## src/rtl/ws2812_feeder.sv

```systemverilog
// ---------------------------------------------------------------------------
// ws2812_feeder
//
// Store-and-forward buffer between a UART receiver and a ws2812 bit encoder.
// Received bytes are gathered into frames. A frame is closed by an end-of-frame
// marker, written either after IDLE_TIMEOUT quiet cycles or when the buffer is
// about to fill. The encoder only sees a frame once its marker is in the FIFO,
// so it can never run dry in the middle of a frame.
//
// Each FIFO entry is {marker, byte}. A marker entry is presented to the
// encoder as latch=1 with data=0.
//
// Parameters
//   DEPTH         FIFO entries (power of two, >= 4)
//   IDLE_TIMEOUT  quiet rx cycles that close an open frame (>= 2)
//
// Ports
//   clk          sole clock, rising edge
//   reset        synchronous active-high reset
//   rx_data      received UART byte
//   rx_valid     one-cycle strobe qualifying rx_data
//   data         byte presented to the encoder
//   latch        latch/reset request presented to the encoder
//   next         one-cycle strobe: encoder consumed data/latch this cycle
//   overflow     sticky error flag (byte dropped or frame split)
//   frames_sent  16-bit count of completed frames, only when
//                WS2812_FEEDER_STATS_EN is defined
// ---------------------------------------------------------------------------
module ws2812_feeder #(
  parameter int DEPTH        = 16,
  parameter int IDLE_TIMEOUT = 1000
) (
  input  logic        clk,
  input  logic        reset,
  input  logic [7:0]  rx_data,
  input  logic        rx_valid,
  output logic [7:0]  data,
  output logic        latch,
  input  logic        next,
  output logic        overflow
`ifdef WS2812_FEEDER_STATS_EN
  ,
  output logic [15:0] frames_sent
`endif
);

  localparam int AW = $clog2(DEPTH);
  localparam int CW = $clog2(DEPTH + 1);
  localparam int IW = $clog2(IDLE_TIMEOUT);

  typedef enum logic {
    ST_IDLE,
    ST_DRAIN
  } state_t;

  // Storage and bookkeeping
  logic [8:0]    mem [DEPTH];
  logic [AW-1:0] wr_ptr;
  logic [AW-1:0] rd_ptr;
  logic [CW-1:0] count;
  logic [CW-1:0] frames_pending;
  logic [IW-1:0] idle_cnt;
  logic          open_frame;
  state_t        state;

  // Per-cycle decisions
  logic          accept;
  logic          timeout_mark;
  logic          force_mark;
  logic          mark_wr;
  logic          push;
  logic [8:0]    wr_entry;
  logic          pop;
  logic          pop_mark;
  logic [8:0]    head;
  logic [8:0]    head_next;
  logic [AW-1:0] rd_next;

  always_comb begin
    // Data bytes may only use DEPTH-1 slots; the last slot is kept so the
    // marker that closes the frame always has somewhere to go.
    accept       = rx_valid && (count < CW'(DEPTH - 1));
    timeout_mark = open_frame && !rx_valid && (idle_cnt == IW'(IDLE_TIMEOUT - 1));
    // With nothing pending the drain side cannot free space, so an open frame
    // that fills the buffer must be split or the buffer would deadlock.
    force_mark   = open_frame && (count == CW'(DEPTH - 1)) && (frames_pending == '0);
    mark_wr      = timeout_mark || force_mark;
    // accept and force_mark are mutually exclusive (count < vs == DEPTH-1) and
    // timeout_mark needs rx_valid low, so at most one entry is written per cycle.
    push         = accept || mark_wr;
    wr_entry     = mark_wr ? 9'h100 : {1'b0, rx_data};
    pop          = (state == ST_DRAIN) && next;
    rd_next      = rd_ptr + 1'b1;
    head         = mem[rd_ptr];
    head_next    = mem[rd_next];
    pop_mark     = pop && head[8];
  end

  // NOTE: the storage array has no reset; pointers and count define which
  // entries are valid, and leaving it unreset lets it map onto plain RAM.
  always_ff @(posedge clk) begin
    if (!reset && push) begin
      mem[wr_ptr] <= wr_entry;
    end
  end

  // NOTE: every register below uses non-blocking assignment so all state
  // updates see the values from before this edge, regardless of order.
  always_ff @(posedge clk) begin
    if (reset) begin
      wr_ptr         <= '0;
      rd_ptr         <= '0;
      count          <= '0;
      frames_pending <= '0;
      idle_cnt       <= '0;
      open_frame     <= 1'b0;
      overflow       <= 1'b0;
      state          <= ST_IDLE;
      data           <= 8'h00;
      latch          <= 1'b1;
`ifdef WS2812_FEEDER_STATS_EN
      frames_sent    <= '0;
`endif
    end else begin
      if (push) begin
        wr_ptr <= wr_ptr + 1'b1;
      end
      if (pop) begin
        rd_ptr <= rd_next;
      end

      case ({push, pop})
        2'b10:   count <= count + 1'b1;
        2'b01:   count <= count - 1'b1;
        default: count <= count;
      endcase

      case ({mark_wr, pop_mark})
        2'b10:   frames_pending <= frames_pending + 1'b1;
        2'b01:   frames_pending <= frames_pending - 1'b1;
        default: frames_pending <= frames_pending;
      endcase

      if ((rx_valid && !accept) || force_mark) begin
        overflow <= 1'b1;
      end

      if (mark_wr) begin
        open_frame <= 1'b0;
      end else if (accept) begin
        open_frame <= 1'b1;
      end

      if (accept || mark_wr) begin
        idle_cnt <= '0;
      end else if (open_frame && !rx_valid) begin
        idle_cnt <= idle_cnt + 1'b1;
      end

      // Outputs are registered: on every transition the entry that becomes
      // the head on the next cycle is loaded straight from the array.
      case (state)
        ST_IDLE: begin
          data  <= 8'h00;
          latch <= 1'b1;
          if (frames_pending != '0) begin
            state <= ST_DRAIN;
            data  <= head[7:0];
            latch <= head[8];
          end
        end
        ST_DRAIN: begin
          if (pop) begin
            if (head[8]) begin
              state <= ST_IDLE;
              data  <= 8'h00;
              latch <= 1'b1;
            end else begin
              // The current frame's marker is still behind the head, so the
              // following entry is always valid here.
              data  <= head_next[7:0];
              latch <= head_next[8];
            end
          end
        end
        default: begin
          state <= ST_IDLE;
          data  <= 8'h00;
          latch <= 1'b1;
        end
      endcase

`ifdef WS2812_FEEDER_STATS_EN
      if (pop_mark) begin
        frames_sent <= frames_sent + 1'b1;
      end
`endif
    end
  end

endmodule

```

## config.mk

```make
export PLATFORM = asap7
export DESIGN_NAME = ws2812_feeder
export DESIGN_NICKNAME = d
export VERILOG_FILES = /design/src/rtl/ws2812_feeder.sv
export SDC_FILE = /design/constraint.sdc
export NUM_CORES = 1
export LEC_CHECK = 0
export BUFFER_PORTS_ARGS = -buffer_cell BUFx2_ASAP7_75t_R
export CAP_MARGIN = 20
export CORE_MARGIN = 3
export CORE_UTILIZATION = 45
export CORNER = BC
export CTS_CLUSTER_DIAMETER = 8
export DETAILED_ROUTE_END_ITERATION = 16
export PLACE_DENSITY = 0.72
export SYNTH_ARGS = -nofsm -noshare
export SYNTH_HDL_FRONTEND = slang
export SYNTH_SLANG_ARGS = --single-unit
```

## constraint.sdc

```tcl
# times in ps, capacitances in fF
create_clock -name clk -period 710 [get_ports clk]
set_clock_uncertainty 20 [all_clocks]
set_input_delay 213 -clock clk [delete_from_list [all_inputs] [get_ports clk]]
set_output_delay 213 -clock clk [all_outputs]
set_load 10 [all_outputs]
```

==> results of run 1 <==
[report_power, final]
part / total, W / internal, W / switching (W)
Combinational: 0.000373 / 0.000206 / 0.000167
Clock: 0.000360 / 0.000199 / 0.000162
Sequential: 0.000563 / 0.000498 / 0.0000653
[routing by layer]
| layer | GRT usage [%] | vias to the layer above | wire [microns] |
|---|---|---|---|
| M1 | - | 4235 | - |
| M2 | 14.5 | 5900 | 1250 |
| M3 | 13.3 | 573 | 1610 |
| M4 | 1.20 | 65 | 266 |
| M5 | 1.49 | 6 | 73 |
| M6 | 0 | 0 | 2 |
| M7 | 0 | - | 0 |
[synth_stat cells, types with 7 or more instances]
library cell	instances	share of area, %
NOR2x2	8	0.76
OAI21x1	7	0.53
OA33x2	14	1.3
AND2x2	34	1.9
OR4x1	8	0.53
NOR2x1	137	7.8
BUFx3	7	0.40
XNOR2x2	13	1.4
AND3x1	34	1.9
OA211x2	140	11
AO21x1	167	9.5
NAND2x1	160	9.1
BUFx2	78	3.7
OR3x1	45	2.6
OA21x2	35	2.3
INVx1	135	3.8
DFFHQNx1	188	36
AOI21x1	11	0.84
AO32x1	7	0.53
OR2x2	7	0.40
[worst register-to-register path, delay by kind of cell, from the launching register on]
kind / cells / stage delay (ps)
DFF: 1 / 35
and+or+nand+nor: 4 / 82
adders and majority gates: 1 / 30
AOI/OAI and AO/OA: 4 / 89
buffers and inverters: 2 / 104
[stage by stage]
stage                     power (W)  utilization (%)  hold WS, ps  cell area, sq um
after global routing        0.00133             47.6         18.7               159
final                       0.00130             47.6         16.6               159
after floorplan            0.000907                -         15.3               154
after detailed placement   0.000945             45.8         16.7               152
after CTS                   0.00130             47.6         17.0               159
after global placement     0.000941             45.6         16.4               152
[state kept, by name, summed over array words and instances, names as in the netlist, named ones only]
name,cells
count,5
latch,1
mem,144
open_frame,1
idle_cnt,10
overflow,1
frames_pending,5
state,1
data,8
rd_ptr,4
wr_ptr,4
[worst max path at each step]
stage | slack [ps] | endpoint | start | cells past startpoint
after floorplan | 194 | frames_pending[4] | rx_valid | 11
after global placement | 175 | mem[11][4] | rx_valid | 8
after detailed placement | 170 | mem[11][4] | rx_valid | 8
after CTS | 240 | mem[11][7] | rx_valid | 8
after global routing | 229 | mem[11][7] | rx_valid | 8
final | 234 | mem[11][7] | rx_valid | 8
[area by class of cell]
class | count | area, sq um | share of cell area (%)
Timing Repair Buffer | 28 | 2.67 | 1.68
Inverter | 135 | 5.90 | 3.73
Clock buffer | 24 | 4.86 | 3.06
Tap cell | 134 | 3.91 | 2.47
Clock inverter | 8 | 1.21 | 0.763
Multi-Input combinational cell | 859 | 85.1 | 53.7
Sequential cell | 188 | 54.9 | 34.6
[cell families after synthesis]
kind of cell / count (synthesis)
buf+inv: 231
flops: 188
simple gates: 452
fa+ha+maj: 2
xor+xnor: 17
compound gates: 388
==> flow_metrics.py, run 1 <==
metrics = {
    "status": {
        "status": "finished, final reports clean",
    },
    "timing": {
        "hold_viol": 0,
        "finalWorstSetupSlack_ps": 234,
        "finalSetupViolCount": 0,
        "tightest_slew_ps": 185,
        "rsz0062_at_grt": "false",
        "finalCritPeriodShare_pct": 67.0,
        "max_freq_mhz": 2100,
        "final.setup.tns_ps": 0,
        "drv_slew": 0,
        "min_period_ps": 476,
        "slew_headroom_pct": 42.2,
    },
    "synthesis": {
        "syn_inst": 1278,
        "netlist_area_sq_um": 154,
        "yosysWarnings": 1,
        "ys_types": 34,
        "syn-mean-instance-area_sq_um": 0.120,
        "synthAdderAreaFrac_pct": 0.266,
        "synth_comb_area_leader": "simple AND/OR/NAND/NOR gates",
        "yosysSeqAreaShare_pct": 35.7,
        "synth_xor_area_share_pct": 1.78,
        "synth-simple-area-share_pct": 27.0,
        "synth_nets": 1292,
        "synth_compound_area_share_pct": 26.4,
        "synth-seq-cells": 188,
        "synthFlopType": "DFFHQNx1",
        "synthArstFlopShare_pct": 0,
    },
    "floorplan": {
        "die_w_microns": 24.5,
        "coreArea_sq_um": 333,
        "io_pins": 22,
        "dieHeight_microns": 24.5,
        "die-area_sq_um": 599,
        "start_util_pct": 46.1,
        "num_rows": 67,
    },
    "placed_design": {
        "place_ws_ps": 170,
        "portBuffers": 21,
        "hpwl_microns": 2090,
        "place_inst": 1344,
        "place_congestion": 0.567,
    },
    "grt": {
        "grt_overflow_total": 0,
        "grt_pass1_vias": 9291,
        "grt_pass1_wl_microns": 4870,
        "grt_max_degree": 69,
        "grt_usage_pct": 6.36,
    },
    "clock_tree": {
        "cts.root.buffer_cell": "BUFx4",
        "cts.reportedPaths.clkPinSlew_ps": 15,
        "post-cts-setup-buffer-count": 0,
        "cts.sink_count": 188,
        "insertion_delay_ps": 66,
        "cts_made_buffers": 17,
        "hold_buffers": 0,
        "clockBufferDepth": 2,
        "cts_resized": 0,
        "cts_tree": "done",
        "htree_levels": 4,
    },
    "detailed_routing": {
        "drc": 0,
        "vias_per_cell": 7.83,
        "ant_nets": 0,
        "wl_per_cell_microns": 2.33,
        "drt_first_pass_iters": 6,
        "wirelength_microns": 3200,
        "drt_iter0_drc": 301,
        "vias": 10800,
    },
    "setup_path": {
        "required_ps": 748,
        "cp.arrival_ps": 514,
        "cp_slowest_cell": "OR3x1",
        "rrSetupSlack_ps": 341,
        "crit_family": "simple AND/OR/NAND/NOR gates",
        "reg2reg_depth": 11,
        "worstPathMaxFanout": 17,
        "crit_chain": "BUFx2 > OR5x1 > OR5x1 > OA211x2 > OR3x1 > NOR2x2 > NOR2x1 > AO21x1",
        "startpoint_type": "primary input",
        "rr_endpoint": "frames_pending[4]",
        "crit_path_max_incr_delay_ps": 66,
        "critical_path_class": "in -> reg",
        "path_common_cell": "OR5x1",
        "cp_num_buf_inv": 1,
        "endpoint_kind": "flop",
    },
    "run": {
        "drv_cap": 0,
    },
    "min_path": {
        "hp-start": "overflow",
        "holdPathStages": 1,
        "hp-class": "reg -> reg",
        "holdPathEnd": "overflow",
    },
    "layout": {
        "layout_commonest_cell": "DFFHQNx1",
        "layoutNonFillerInstCount": 1376,
        "post_route_cells_drive_above_1_share_pct": 25.9,
        "syn_to_final_growth_pct": 3.21,
        "fill_cells": 1672,
        "final_cell_mix": "DFFHQNx1, AO21x1, NAND2x1",
        "n_antenna_cell": 0,
        "fin_nets": 1243,
    },
    "power": {
        "ir_worst_vdd_mv": 2.33,
        "p_leak_nw": 105,
        "power.density_mw_per_mm2": 8180,
    },
}
No activity file was read; power rests on OpenSTA's default activity.
==> run 2, diff against run 1 <==
Settings changed: ABC_AREA set to 1, PLACE_DENSITY 0.72 to 0.74.
Clock period 710 ps to 390 ps, I/O delays scaled along.
==> run 2 against run 1 <==
Critical path depth increased by 4. Register-to-register slack got worse by 280 ps. Hold slack better by 3.0 ps. Setup slack got worse by 180 ps. Power rose by 32%. Non-clock buffer count up 24. Flip-flop and latch count unchanged. Via count up 3.3%. Sequential power rose by 48%.
==> flow_metrics.py, run 2 <==
metrics = {
    "synthesis": {
        "synth-seq-cells": 188,
        "syn-mean-instance-area_sq_um": 0.118,
        "synth_xor_area_share_pct": 1.14,
        "synthAdderAreaFrac_pct": 0.265,
        "synthFlopType": "DFFHQNx1",
        "synth_comb_area_leader": "compound AO/OA/AOI/OAI gates",
        "synthArstFlopShare_pct": 0,
        "synth_common_cells": "AO21x1, INVx1, DFFHQNx1",
        "synth_area_leader_cell": "DFFHQNx1",
        "synth_compound_area_share_pct": 34.3,
        "yosysMostFrequentCell": "AO21x1",
        "synth_top_area_share_pct": 35.5,
        "yosysSeqAreaShare_pct": 35.5,
        "syn_inst": 1310,
        "synth_nets": 1324,
        "yosysWarnings": 1,
        "synth-simple-area-share_pct": 17.8,
        "ys_types": 35,
        "yosys-top-cells-area": "DFFHQNx1, AO21x1, NOR2x1",
        "netlist_area_sq_um": 154,
    },
    "detailed_routing": {
        "highest_layer": "M5",
        "wl_per_cell_microns": 2.34,
        "drt_iter0_drc": 251,
        "wirelength_m2_microns": 1270,
        "vias_per_cell": 7.69,
        "ant_nets": 0,
        "wirelength_microns": 3390,
        "drc": 0,
        "drt_first_pass_iters": 3,
        "wl_m4_microns": 388,
        "vias": 11100,
        "m3_length_microns": 1640,
    },
    "floorplan": {
        "start_util_pct": 46.2,
        "die-area_sq_um": 601,
        "coreArea_sq_um": 334,
        "die_w_microns": 24.5,
        "num_rows": 67,
        "io_pins": 22,
        "dieHeight_microns": 24.5,
    },
    "grt": {
        "grt_usage_pct": 6.61,
        "grt_pass1_wl_microns": 5180,
        "grt_max_degree": 42,
        "grt_overflow_total": 0,
        "grt_pass1_vias": 9851,
    },
    "setup_path": {
        "cp_slowest_cell": "AND3x1",
        "crit_chain": "BUFx2 > NOR2x2 > NAND2x2 > NOR2x2 > AND3x2 > NOR2x2 > NAND2x2 > AND2x4 > AND3x1 > NAND2x2 > NOR2x1 > AO21x1",
        "crit_family": "simple AND/OR/NAND/NOR gates",
        "crit_path_max_incr_delay_ps": 41,
        "cp.arrival_ps": 365,
        "cp_num_buf_inv": 1,
        "worstPathMaxFanout": 18,
        "startpoint_type": "primary input",
        "required_ps": 422,
        "critical_path_class": "in -> reg",
        "rrSetupSlack_ps": 60,
        "endpoint_kind": "flop",
    },
    "clock_tree": {
        "cts_resized": 0,
        "cts_made_buffers": 17,
        "hold_buffers": 0,
        "post-cts-setup-buffer-count": 0,
        "insertion_delay_ps": 65,
        "htree_levels": 4,
        "cts.sink_count": 188,
        "cts_tree": "done",
        "cts.reportedPaths.clkPinSlew_ps": 14,
        "clockBufferDepth": 2,
        "cts.root.buffer_cell": "BUFx4",
    },
    "layout": {
        "fill_cells": 1675,
        "final_cell_mix": "AO21x1, INVx1, DFFHQNx1",
        "seq_area_sq_um": 54.8,
        "multi_input_area_sq_um": 82.5,
        "top_regs": "mem: 144 flops, idle_cnt: 10 flops, data: 8 flops",
        "regMostFlops": "mem",
        "layoutNonFillerInstCount": 1447,
        "syn_to_final_growth_pct": 4.37,
        "layout_commonest_cell": "AO21x1",
        "fin_nets": 1314,
        "n_antenna_cell": 0,
        "post_route_cells_drive_above_1_share_pct": 18.3,
        "largest_reg_flops": 144,
    },
    "timing": {
        "holdWs_ps": 19.6,
        "rsz0062_at_grt": "false",
        "max_freq_mhz": 3010,
        "min_period_ps": 332,
        "drv_slew": 0,
        "finalCritPeriodShare_pct": 85.2,
        "finalSetupViolCount": 0,
        "tightest_slew_ps": 129,
        "slew_headroom_pct": 59.6,
        "hold_viol": 0,
    },
    "power": {
        "p_total_w": 0.00171,
        "p_leak_nw": 105,
        "ir_worst_vdd_mv": 3.92,
        "power.density_mw_per_mm2": 10600,
    },
    "run": {
        "drv_cap": 0,
    },
    "placed_design": {
        "place_inst": 1415,
        "portBuffers": 21,
        "place_congestion": 0.553,
        "hpwl_microns": 2250,
    },
    "status": {
        "status": "finished, final reports clean",
    },
    "min_path": {
        "hp-class": "reg -> reg",
    },
}
==> run 2: changes by cell type after synthesis, moves of 22 or more <==
| cell | before | now |
|---|---|---|
| BUFx2 | 78 | 56 |
| NAND2x1 | 160 | 34 |
| AO21x1 | 167 | 290 |
| OA21x2 | 35 | 64 |
| OA211x2 | 140 | 3 |
| OAI21x1 | 7 | 38 |
| INVx1 | 135 | 202 |
| NOR2x1 | 137 | 170 |
| OR3x1 | 45 | 1 |
| AO21x2 | 0 | 24 |
| AO22x1 | 0 | 49 |
==> run 2: logic make-up (layout without fill, tap and decap cells) <==
family                   count (synthesis)  after routing
AO/OA/AOI/OAI                          524            524
XOR/XNOR                                11             11
adder cells (fa/ha/maj)                  2              2
buffers and inverters                  292            295
flip-flops                             188            188
AND/OR/NAND/NOR                        293            293
==> run 2: cell type report <==
| class | instances | share of cell area [%] |
|---|---|---|
| Sequential cell | 188 | 34.1 |
| Clock inverter | 11 | 0.996 |
| Timing Repair Buffer | 52 | 2.74 |
| Inverter | 211 | 5.83 |
| Multi-Input combinational cell | 830 | 51.2 |
| Tap cell | 134 | 2.43 |
| Clock buffer | 21 | 2.70 |
==> run 2: layer usage <==
metal	track usage [%]	vias to the layer above
M1	-	4309
M2	15.4	6070
M3	13.5	695
M4	1.12	58
M5	1.85	0
M6	0	0
M7	0	-
==> run 2: final timing paths <==
check,start,endpoint,cells after the start
setup / recovery,rx_valid,mem[14][3],12
hold / removal,frames_pending[1],frames_pending[1],1
setup reg to reg,flop,frames_pending[4],15
hold reg to reg,frames_pending[1],frames_pending[1],1
==> run 2: power breakdown <==
group | internal [W] | switching (W)
registers | 0.000806 | 0.0000283
logic | 0.000115 | 0.000113
clock network | 0.000337 | 0.000309
total | 0.00126 | 0.000450
==> run 2: stage by stage <==
step	instance area (sq um)	TNS [ps]	worst slack (ps)	util (%)
after detailed placement	155	-145	-4.84	46.4
after global placement	155	-3.18	-1.26	46.4
after global routing	161	0	48.3	48.2
final	161	0	57.7	48.2
after CTS	161	0	61.9	48.2
after floorplan	154	0	44.3	-
